<file path="src/rtl/sync_adder.sv">
// sync_adder: registered ripple-carry a+b+cin; define SYNC_ADDER_INREG_EN for an extra input register stage (2-cycle latency)
module sync_adder #(
    parameter int WIDTH = 8
) (
    input  logic             clk,
    input  logic             rst,
    input  logic [WIDTH-1:0] a,
    input  logic [WIDTH-1:0] b,
    input  logic             cin,
    output logic [WIDTH-1:0] s,
    output logic             cout
);
    logic [WIDTH-1:0] w_a, w_b, w_sum;
    logic             w_cin;
    logic [WIDTH:0]   w_c;
    logic [WIDTH-1:0] r_s;
    logic             r_cout;
`ifdef SYNC_ADDER_INREG_EN
    logic [WIDTH-1:0] r_a, r_b;
    logic             r_cin;
    always_ff @(posedge clk) begin
        if (rst) begin
            r_a   <= '0;
            r_b   <= '0;
            r_cin <= 1'b0;
        end else begin
            r_a   <= a;
            r_b   <= b;
            r_cin <= cin;
        end
    end
    assign w_a   = r_a;
    assign w_b   = r_b;
    assign w_cin = r_cin;
`else
    assign w_a   = a;
    assign w_b   = b;
    assign w_cin = cin;
`endif
    assign w_c[0] = w_cin;
    for (genvar i = 0; i < WIDTH; i++) begin : g_fa
        assign w_sum[i]  = w_a[i] ^ w_b[i] ^ w_c[i];
        assign w_c[i+1]  = (w_a[i] & w_b[i]) | (w_c[i] & (w_a[i] ^ w_b[i]));
    end
    always_ff @(posedge clk) begin
        if (rst) begin
            r_s    <= '0;
            r_cout <= 1'b0;
        end else begin
            r_s    <= w_sum;
            r_cout <= w_c[WIDTH];
        end
    end
    assign s    = r_s;
    assign cout = r_cout;
endmodule

</file>
<file path="config.mk">
export PLATFORM = asap7
export DESIGN_NAME = sync_adder
export DESIGN_NICKNAME = d
export VERILOG_FILES = /design/src/rtl/sync_adder.sv
export SDC_FILE = /design/constraint.sdc
export NUM_CORES = 1
export LEC_CHECK = 0
export BUFFER_PORTS_ARGS = -buffer_cell BUFx3_ASAP7_75t_R
export CORE_MARGIN = 1
export CORE_UTILIZATION = 35
export CORNER = TC
export DETAILED_ROUTE_END_ITERATION = 10
export PLACE_DENSITY_LB_ADDON = 0.05
export SYNTH_ARGS = -nofsm -noshare
export SYNTH_HDL_FRONTEND = slang
export SYNTH_SLANG_ARGS = --single-unit
</file>
<file path="constraint.sdc">
# times in ps, capacitances in fF
create_clock -name clk -period 490 [get_ports clk]
set_input_delay 24.5 -clock clk [delete_from_list [all_inputs] [get_ports clk]]
set_output_delay 24.5 -clock clk [all_outputs]
set_load 2 [all_outputs]
</file>
==> out/summary.json, run 1 <==
{
  "finalMaxSlewViolations": 0,
  "cts_tree": "done",
  "mostFrequentLayoutCell": "BUFx3",
  "dp_hpwl_um": 86.6,
  "dr.max_layer_used": "M5",
  "startpoint_kind_of_the_worst_setup_timing_path": "primary input",
  "hold_path.class": "primary input to flip-flop",
  "register_area_um2": 2.62,
  "number_of_routed_nets_with_antenna_violations": 0,
  "outcome": "finished, final reports clean",
  "chipWidth_um": 6.32,
  "grt_pass1_wl_um": 174,
  "net_count_after_synthesis": 70,
  "vias": 386,
  "cts_htree_levels": 1,
  "filler_cell_count": 100,
  "boundaryPins": 28,
  "irDropWorstVdd_mv": 2.14,
  "wl_um": 87,
  "hold_viol_final": 0,
  "initial_core_utilization_pct": 37.8,
  "vias_in_the_first_global_route": 501,
  "area_growth_syn_to_layout_pct": 50.0,
  "synth.top_cells.by_area": "DFFHQNx1, FAx1, NOR2x2",
  "globalRoute.totalOverflow": 0,
  "postSynthCellCount": 43,
  "post_route_cells_drive_above_1_share_pct": 54.8,
  "setup_tns_ps": 0,
  "fmaxAchievable_mhz": 2650,
  "multi_input_comb_area_um2": 2.95,
  "p_leak_nw": 7.04,
  "clk_pin_slew_ps": 17,
  "mostFrequentLayoutCells": "BUFx3, INVx1, NOR2x2, DFFHQNx1, FAx1",
  "total_standard_cell_area_after_synthesis_um2": 6.53,
  "core_region_area_um2": 17.3,
  "antennaDiodeCount": 0,
  "post_drt_via_cell_ratio": 3.75,
  "synth.distinct_cells": 5,
  "m4WireLength_um": 14,
  "yosysWarningCount": 1,
  "maximum_number_of_pins_on_one_net_before_global_route_repair": 10,
  "cts_hold_buffers": 0,
  "remaining_design_rule_violation_count": 0,
  "m3RoutedLength_um": 37,
  "report.final.setup_viol": 0,
  "design.final.nets": 101,
  "clock_tree.buffer_depth": 2,
  "detail_route.first_pass.iterations": 2,
  "place.port_buffers": 27,
  "relSlewSlack_pct": 77.7,
  "post_drt_wl_per_cell_um": 0.845,
  "path_max_fanout": 1,
  "syn_area_per_cell_um2": 0.152,
  "cts_root_buf": "BUFx2",
  "finalNonFillerCells": 103,
  "grt_setup_unrepaired": "false",
  "setup.worst_path.class": "primary input to flip-flop",
  "numPlacedInstances": 99,
  "routabilityCongestion": 0.471,
  "ys_ff_latch": 9,
  "chipHeight_um": 6.32,
  "critical_path_arrival_ps": 401,
  "post_cts_resized": 0,
  "wl_m2_um": 22,
  "count_of_maximum_capacitance_violations": 0,
  "max_slew.worst_pin.slew_ps": 71.2,
  "hold-worst-slack_ps": 12.6,
  "grt_util_all_layers_pct": 3.51,
  "required_ps": 515,
  "total_die_area_um2": 39.9,
  "synth.top_cell.area_share_pct": 40.2,
  "fin_crit_sh_pct": 76.9,
  "finalCriticalPeriod_ps": 377,
  "post_synthesis_sequential_area_ratio_pct": 40.2,
  "post-cts-setup-buffers": 0,
  "core.rowCount": 15,
  "tritoncts_num_sinks": 9,
  "detail_route.iter0.violations": 5,
  "worstSetupEndpointType": "flip-flop",
  "cts-buffers-inserted": 3,
  "cellPowerDensity_nw_per_um2": 6480,
  "netlist.top_cell.by_area": "DFFHQNx1",
  "fin_total_pwr_mw": 0.0635
}
[layer usage]
layer / global-route usage (%) / vias to the layer above
M3: 6.18 / 31
M6: 0 / 0
M2: 5.13 / 183
M1: - / 155
M7: 0 / -
M5: 2.74 / 0
M4: 3.61 / 17
[registers in the layout (all words and copies together), names as in the netlist]
register / count
cout: 1
s: 8
[cell families (layout without fill, tap and decap cells)]
logic type	after synthesis	count (layout)	share of synthesized area (%)
DFF	9	9	40.2
adders and majority gates	8	8	25.0
buffers and inverters	17	47	14.7
and+or+nand+nor	9	9	20.1
[synthesized netlist by cell type]
cell      count
BUFx12f       1
INVx1        16
FAx1          8
DFFHQNx1      9
NOR2x2        9
[final cells by class]
| class | instances | area share, % |
|---|---|---|
| Sequential cell | 9 | 26.8 |
| Timing Repair Buffer | 27 | 24.1 |
| Clock buffer | 4 | 2.98 |
| Inverter | 16 | 7.14 |
| Multi-Input combinational cell | 17 | 30.1 |
| Tap cell | 30 | 8.93 |
[stage by stage]
stage	util, %	setup WS [ps]	area [µm²]
after CTS	56.7	109	9.80
final	56.7	113	9.80
after detailed placement	55.0	64.4	9.51
after global placement	55.0	66.2	9.51
after global routing	56.7	89.1	9.80
after floorplan	-	99.3	6.53
[worst paths after layout]
path | start | end | slack, ps | cells past startpoint
max | b[0] | s[7] | 113 | 17
min | rst | s[5] | 13 | 2
[report_power, final]
group | internal [mW] | total [mW] | switching (mW)
Clock | 0.00824 | 0.0155 | 0.00721
Sequential | 0.0255 | 0.0262 | 0.000686
Combinational | 0.0110 | 0.0219 | 0.0109
[worst max-delay path: stages]
cell and delay, ps:
BUFx3 16, FAx1 21, INVx1 17, FAx1 22, INVx1 17, FAx1 22
INVx1 17, FAx1 22, INVx1 17, FAx1 23, INVx1 17, FAx1 22
INVx1 17, FAx1 23, INVx1 17, FAx1 67, NOR2x2 15
Power figures use the tool's default switching activity.
==> inputs of run 2 (changes only) <==
==> constraint.sdc (replaced) <==
# times in ps, capacitances in fF
create_clock -name clk -period 320 [get_ports clk]
set_input_delay 16 -clock clk [delete_from_list [all_inputs] [get_ports clk]]
set_output_delay 16 -clock clk [all_outputs]
set_load 2 [all_outputs]
==> out/summary.json, run 2 (synthesized netlist as in run 1, its figures left out) <==
{
  "outcome": "complete, but fails checks",
  "violations": "negative setup slack",
  "post_drt_via_cell_ratio": {"value": 3.73, "change": "-0.45%"},
  "chipWidth": {"value": 6.32, "unit": "µm", "change": "unchanged"},
  "finalNonFillerCells": {"value": 104, "change": "+0.97%"},
  "chipHeight": {"value": 6.32, "unit": "µm", "change": "unchanged"},
  "core_region_area": {"value": 17.3, "unit": "µm²", "change": "unchanged"},
  "cts_htree_levels": {"value": 1, "change": "unchanged"},
  "grt_pass1_wl": {"value": 178, "unit": "µm", "change": "+2.3%"},
  "p_leak": {"value": 7.59, "unit": "nW", "change": "+7.7%"},
  "mostFrequentLayoutCells": "BUFx3, INVx1, NOR2x2, DFFHQNx1, FAx1",
  "detail_route.iter0.violations": {"value": 3, "change": "-2"},
  "globalRoute.totalOverflow": {"value": 0, "change": "unchanged"},
  "cellPowerDensity": {"value": 9790, "unit": "nW/µm²", "change": "+51%"},
  "worstSetupEndpointType": "flip-flop",
  "count_of_maximum_capacitance_violations": {"value": 0, "change": "unchanged"},
  "finalCriticalPeriod_ps": 362,
  "max_slew.worst_pin.slew": {"value": 70.1, "unit": "ps", "change": "-1.12 ps"},
  "path_max_fanout": {"value": 1, "change": "unchanged"},
  "post_cts_resized": {"value": 6, "change": "+6"},
  "mostFrequentLayoutCell": "BUFx3",
  "total_die_area": {"value": 39.9, "unit": "µm²", "change": "unchanged"},
  "design.final.nets": {"value": 102, "change": "+0.99%"},
  "post_drt_wl_per_cell": {"value": 0.885, "unit": "µm", "change": "+4.7%"},
  "dp_hpwl": {"value": 90.8, "unit": "µm", "change": "+4.8%"},
  "irDropWorstVdd": {"value": 2.86, "unit": "mV", "change": "+33%"},
  "fin_crit_sh_pct": 113,
  "area_growth_syn_to_layout_pct": 55.4,
  "cts_hold_buffers": {"value": 0, "change": "unchanged"},
  "antennaDiodeCount": {"value": 0, "change": "unchanged"},
  "wl": {"value": 92, "unit": "µm", "change": "+5.7%"},
  "fmaxAchievable_mhz": 2760,
  "vias": {"value": 388, "change": "+0.52%"},
  "post-cts-setup-buffers": {"value": 0, "change": "unchanged"},
  "maximum_number_of_pins_on_one_net_before_global_route_repair": {"value": 10, "change": "unchanged"},
  "grt_setup_unrepaired": "true",
  "filler_cell_count": {"value": 105, "change": "+5.0%"},
  "fin_total_pwr": {"value": 0.0994, "unit": "mW", "change": "+57%"},
  "required": {"value": 345, "unit": "ps", "change": "-170 ps"},
  "relSlewSlack": {"value": 78.1, "unit": "%", "change": "+0.35 points"},
  "setup_ws": {"value": -42.4, "unit": "ps", "change": "-156 ps"},
  "vias_in_the_first_global_route": {"value": 470, "change": "-6.2%"},
  "tritoncts_num_sinks": {"value": 9, "change": "unchanged"},
  "remaining_design_rule_violation_count": {"value": 0, "change": "unchanged"},
  "clk_pin_slew": {"value": 18, "unit": "ps", "change": "about the same"},
  "detail_route.first_pass.iterations": {"value": 2, "change": "unchanged"},
  "hold_viol_final": {"value": 0, "change": "unchanged"},
  "post_route_cells_drive_above_1_share": {"value": 55.4, "unit": "%", "change": "+0.61 points"},
  "cts_tree": "done",
  "critical_path_arrival": {"value": 387, "unit": "ps", "change": "-14 ps"},
  "hold_path.class": "primary input to flip-flop",
  "boundaryPins": {"value": 28, "change": "unchanged"},
  "grt_util_all_layers": {"value": 3.58, "unit": "%", "change": "+0.072 points"},
  "routabilityCongestion": {"value": 0.473, "change": "+0.53%"},
  "largest_register_ffs": {"value": 8, "change": "unchanged"},
  "numPlacedInstances": {"value": 100, "change": "+1.0%"},
  "report.final.setup_viol": {"value": 2, "change": "+2"},
  "place.port_buffers": {"value": 27, "change": "unchanged"},
  "cts-buffers-inserted": {"value": 3, "change": "unchanged"},
  "core.rowCount": {"value": 15, "change": "unchanged"},
  "number_of_routed_nets_with_antenna_violations": {"value": 0, "change": "unchanged"},
  "clock_tree.buffer_depth": {"value": 2, "change": "unchanged"},
  "finalMaxSlewViolations": {"value": 0, "change": "unchanged"},
  "initial_core_utilization": {"value": 37.8, "unit": "%", "change": "unchanged"},
  "cts_root_buf": "BUFx2",
  "setup.worst_path.class": "primary input to flip-flop",
  "startpoint_kind_of_the_worst_setup_timing_path": "primary input"
}
[run 2: changes by cell type in the layout (fill, tap and decap cells not counted), sizes merged]
cell  before  now
BUF       31   32
[run 2: layout make-up]
class	instances	area (µm²)	area share, %
timing repair buffer	28	2.71	26.7
multi-input combinational	17	2.95	29.0
sequential	9	2.62	25.9
tap	30	0.875	8.62
inverter	16	0.700	6.90
clock buffer	4	0.292	2.87
[run 2: routing by layer]
metal	up-vias	share of wire [%]	GRT usage (%)	routed length, µm
M1	157	-	-	-
M2	185	34	6.62	31
M3	30	43	6.10	40
M4	16	11	2.78	10
M5	0	11	2.42	10
M6	0	0	0	0
M7	-	0	0	0
[run 2: power breakdown]
part | internal [mW] | switching (mW) | total [mW]
sequential | 0.0390 | 0.00106 | 0.0400
clock | 0.0126 | 0.0113 | 0.0240
combinational | 0.0185 | 0.0169 | 0.0354
total | 0.0701 | 0.0293 | 0.0994
[run 2: path summary, 6_finish.rpt]
path,cells after the start,start,end
setup / recovery,17,b[0],s[7]
hold / removal,2,rst,s[5]
[run 2: worst max-delay path, cell delays in order]
cell	delay, ps
BUFx12f	13
FAx1	21
INVx1	17
FAx1	22
INVx1	17
FAx1	22
INVx1	17
FAx1	23
INVx1	17
FAx1	22
INVx1	17
FAx1	22
INVx1	17
FAx1	22
INVx1	17
FAx1	67
NOR2x2	15
[run 2: per-stage QoR]
step	util, %	worst slack, ps	hold WS, ps	instance area, µm²	TNS [ps]
after floorplan	-	-62.2	30.5	6.53	-101
after detailed placement	55.5	-97.4	49.1	9.59	-213
after global routing	58.7	-74.1	5.21	10.1	-126
after global placement	55.5	-97.9	48.9	9.59	-218
final	58.7	-42.4	5.28	10.1	-44.7
after CTS	58.7	-48.3	5.03	10.1	-56.1
==> inputs of run 3 (changes only) <==
--- a/config.mk
+++ b/config.mk
@@ -10,7 +10,9 @@
 export CORE_UTILIZATION = 35
 export CORNER = TC
 export DETAILED_ROUTE_END_ITERATION = 10
+export MAX_ROUTING_LAYER = M5
 export PLACE_DENSITY_LB_ADDON = 0.05
 export SYNTH_ARGS = -nofsm -noshare
 export SYNTH_HDL_FRONTEND = slang
 export SYNTH_SLANG_ARGS = --single-unit
+export TNS_END_PERCENT = 1
==> out/summary.json, run 3 (synthesized netlist as in run 1, its figures left out) <==
{
  "wl_m2": {"value": 28, "unit": "µm", "change": "-9.7%"},
  "dp_hpwl": {"value": 90.7, "unit": "µm", "change": "-0.11%"},
  "cts_htree_levels": {"value": 1, "change": "unchanged"},
  "cts_hold_buffers": {"value": 0, "change": "unchanged"},
  "startpoint_kind_of_the_worst_setup_timing_path": "primary input",
  "detailed_place.area": {"value": 9.68, "unit": "µm²", "change": "+0.91%"},
  "setup_ws": {"value": -44.2, "unit": "ps", "change": "-1.78 ps"},
  "total_die_area": {"value": 39.9, "unit": "µm²", "change": "unchanged"},
  "report.final.setup_viol": {"value": 2, "change": "unchanged"},
  "mostFrequentLayoutCell": "BUFx3",
  "whs_path_depth": {"value": 2, "change": "unchanged"},
  "irDropWorstVdd": {"value": 2.67, "unit": "mV", "change": "-6.4%"},
  "violations": "negative setup slack",
  "filler_cell_count": {"value": 108, "change": "+2.9%"},
  "required": {"value": 344, "unit": "ps", "change": "about the same"},
  "routabilityCongestion": {"value": 0.508, "change": "+7.5%"},
  "initial_core_utilization": {"value": 37.8, "unit": "%", "change": "unchanged"},
  "fmaxAchievable": {"value": 2750, "unit": "MHz", "change": "-0.49%"},
  "vias_in_the_first_global_route": {"value": 492, "change": "+4.7%"},
  "grt_setup_unrepaired": "true",
  "fin_total_pwr": {"value": 0.100, "unit": "mW", "change": "+0.68%"},
  "grt_util_all_layers": {"value": 4.82, "unit": "%", "change": "+1.2 points"},
  "detail_route.first_pass.iterations": {"value": 2, "change": "unchanged"},
  "place_ws": {"value": -100, "unit": "ps", "change": "-3.07 ps"},
  "setup_tns": {"value": -48.0, "unit": "ps", "change": "-3.29 ps"},
  "remaining_design_rule_violation_count": {"value": 0, "change": "unchanged"},
  "m3RoutedLength": {"value": 40, "unit": "µm", "change": "unchanged"},
  "largest_stage_delay_on_the_critical_path": {"value": 67, "unit": "ps", "change": "about the same"},
  "crit_path_frequent_cell": "FAx1",
  "post-cts-setup-buffers": {"value": 0, "change": "unchanged"},
  "m4WireLength": {"value": 8, "unit": "µm", "change": "-20%"},
  "cts_tree": "done",
  "p_leak": {"value": 7.69, "unit": "nW", "change": "+1.3%"},
  "grt_pass1_wl": {"value": 185, "unit": "µm", "change": "+3.9%"},
  "hold_viol_final": {"value": 0, "change": "unchanged"},
  "number_of_routed_nets_with_antenna_violations": {"value": 0, "change": "unchanged"},
  "area_growth_syn_to_layout_pct": 56.7,
  "globalRoute.totalOverflow": {"value": 0, "change": "unchanged"},
  "count_of_maximum_capacitance_violations": {"value": 0, "change": "unchanged"},
  "maximum_number_of_pins_on_one_net_before_global_route_repair": {"value": 10, "change": "unchanged"},
  "place.port_buffers": {"value": 27, "change": "unchanged"},
  "post_drt_via_cell_ratio": {"value": 3.82, "change": "+2.4%"},
  "post_route_cells_drive_above_1_share": {"value": 56.0, "unit": "%", "change": "+0.59 points"},
  "critical_path_arrival": {"value": 389, "unit": "ps", "change": "about the same"},
  "fin_crit_sh": {"value": 114, "unit": "%", "change": "+0.55 points"},
  "finalNonFillerCells": {"value": 105, "change": "+0.96%"},
  "setup.worst_path.class": "primary input to flip-flop",
  "chipWidth": {"value": 6.32, "unit": "µm", "change": "unchanged"},
  "post_drt_wl_per_cell": {"value": 0.857, "unit": "µm", "change": "-3.1%"},
  "timing.critical_path.slowest_stage_cell": "FAx1",
  "worst_hold_path.endpoint": "s[5]",
  "boundaryPins": {"value": 28, "change": "unchanged"},
  "finalCriticalPeriod": {"value": 364, "unit": "ps", "change": "+1.78 ps"},
  "cts-buffers-inserted": {"value": 3, "change": "unchanged"},
  "antennaDiodeCount": {"value": 0, "change": "unchanged"},
  "core_region_area": {"value": 17.3, "unit": "µm²", "change": "unchanged"},
  "finalMaxSlewViolations": {"value": 0, "change": "unchanged"},
  "path_max_fanout": {"value": 1, "change": "unchanged"},
  "wl": {"value": 90, "unit": "µm", "change": "-2.2%"},
  "core.rowCount": {"value": 15, "change": "unchanged"},
  "largest_register_ffs": {"value": 8, "change": "unchanged"},
  "chipHeight": {"value": 6.32, "unit": "µm", "change": "unchanged"},
  "mostFrequentLayoutCells": "BUFx3, INVx1, NOR2x2, DFFHQNx1, FAx1",
  "detail_route.iter0.violations": {"value": 3, "change": "unchanged"},
  "clk_pin_slew": {"value": 17, "unit": "ps", "change": "about the same"},
  "cell_chain_critical_path": "BUFx12f, FAx1, INVx1, FAx1, INVx1, FAx1, INVx1, FAx1, INVx1, FAx1, INVx1, FAx1, INVx1, FAx1, INVx1, FAx1, NOR2x2",
  "outcome": "complete, but fails checks",
  "numPlacedInstances": {"value": 101, "change": "+1.0%"},
  "cp.buffers_inverters": {"value": 8, "change": "unchanged"},
  "final_standard_cell_utilization_of_the_core": {"value": 59.2, "unit": "%", "change": "+0.51 points"},
  "cellPowerDensity": {"value": 9780, "unit": "nW/µm²", "change": "-0.18%"},
  "clock_tree.buffer_depth": {"value": 2, "change": "unchanged"},
  "worstHoldStart": "rst",
  "stdcell_area": {"value": 10.2, "unit": "µm²", "change": "+0.86%"},
  "tritoncts_num_sinks": {"value": 9, "change": "unchanged"},
  "vias": {"value": 401, "change": "+3.4%"},
  "cpLargestDelayFamily": "adder cells",
  "worstSetupEndpointType": "flip-flop",
  "relSlewSlack": {"value": 77.8, "unit": "%", "change": "-0.31 points"},
  "max_slew.worst_pin.slew": {"value": 71.1, "unit": "ps", "change": "+0.990 ps"},
  "cts_root_buf": "BUFx2",
  "hold_path.class": "primary input to flip-flop",
  "hold-worst-slack": {"value": 4.34, "unit": "ps", "change": "-0.939 ps"},
  "design.final.nets": {"value": 103, "change": "+0.98%"}
}
[run 3: cell types whose count changed in the layout (fill, tap and decap cells not counted)]
| cell | change |
|---|---|
| BUFx3 | +1 |
[run 3: layout make-up]
type	instances	area, µm²	area share (%)
Sequential cell	9	2.62	25.6
Multi-Input combinational cell	17	2.95	28.8
Tap cell	30	0.875	8.55
Inverter	16	0.700	6.84
Timing Repair Buffer	29	2.80	27.4
Clock buffer	4	0.292	2.85
[run 3: power breakdown]
part	internal [mW]	leakage, nW	switching, mW	total [mW]
clock	0.0126	0.273	0.0109	0.0235
combinational	0.0194	5.37	0.0171	0.0365
sequential	0.0390	2.05	0.00106	0.0401
[run 3: worst max path at each step]
stage,startpoint,to,slack (ps),depth (start not counted)
2_1_floorplan,b[0],s[7],-62,16
3_3_place_gp,b[0],s[7],-99,17
3_5_place_dp,b[0],s[7],-100,17
4_1_cts,b[0],s[7],-51,17
5_1_grt,b[0],s[7],-71,17
6_report,b[0],s[7],-44,17
[run 3: per-layer routing]
layer	up-vias	global-route usage (%)	share of wire, %
M7	-	-	0
M6	0	-	0
M3	31	6.65	44
M4	20	2.89	8.9
M1	159	-	-
M5	0	2.63	13
M2	191	6.34	31
[run 3: repair_timing]
item,in CTS,in global routing
pin swaps,1,0
resized for setup,6,0
endpoints found under the setup margin,3,3
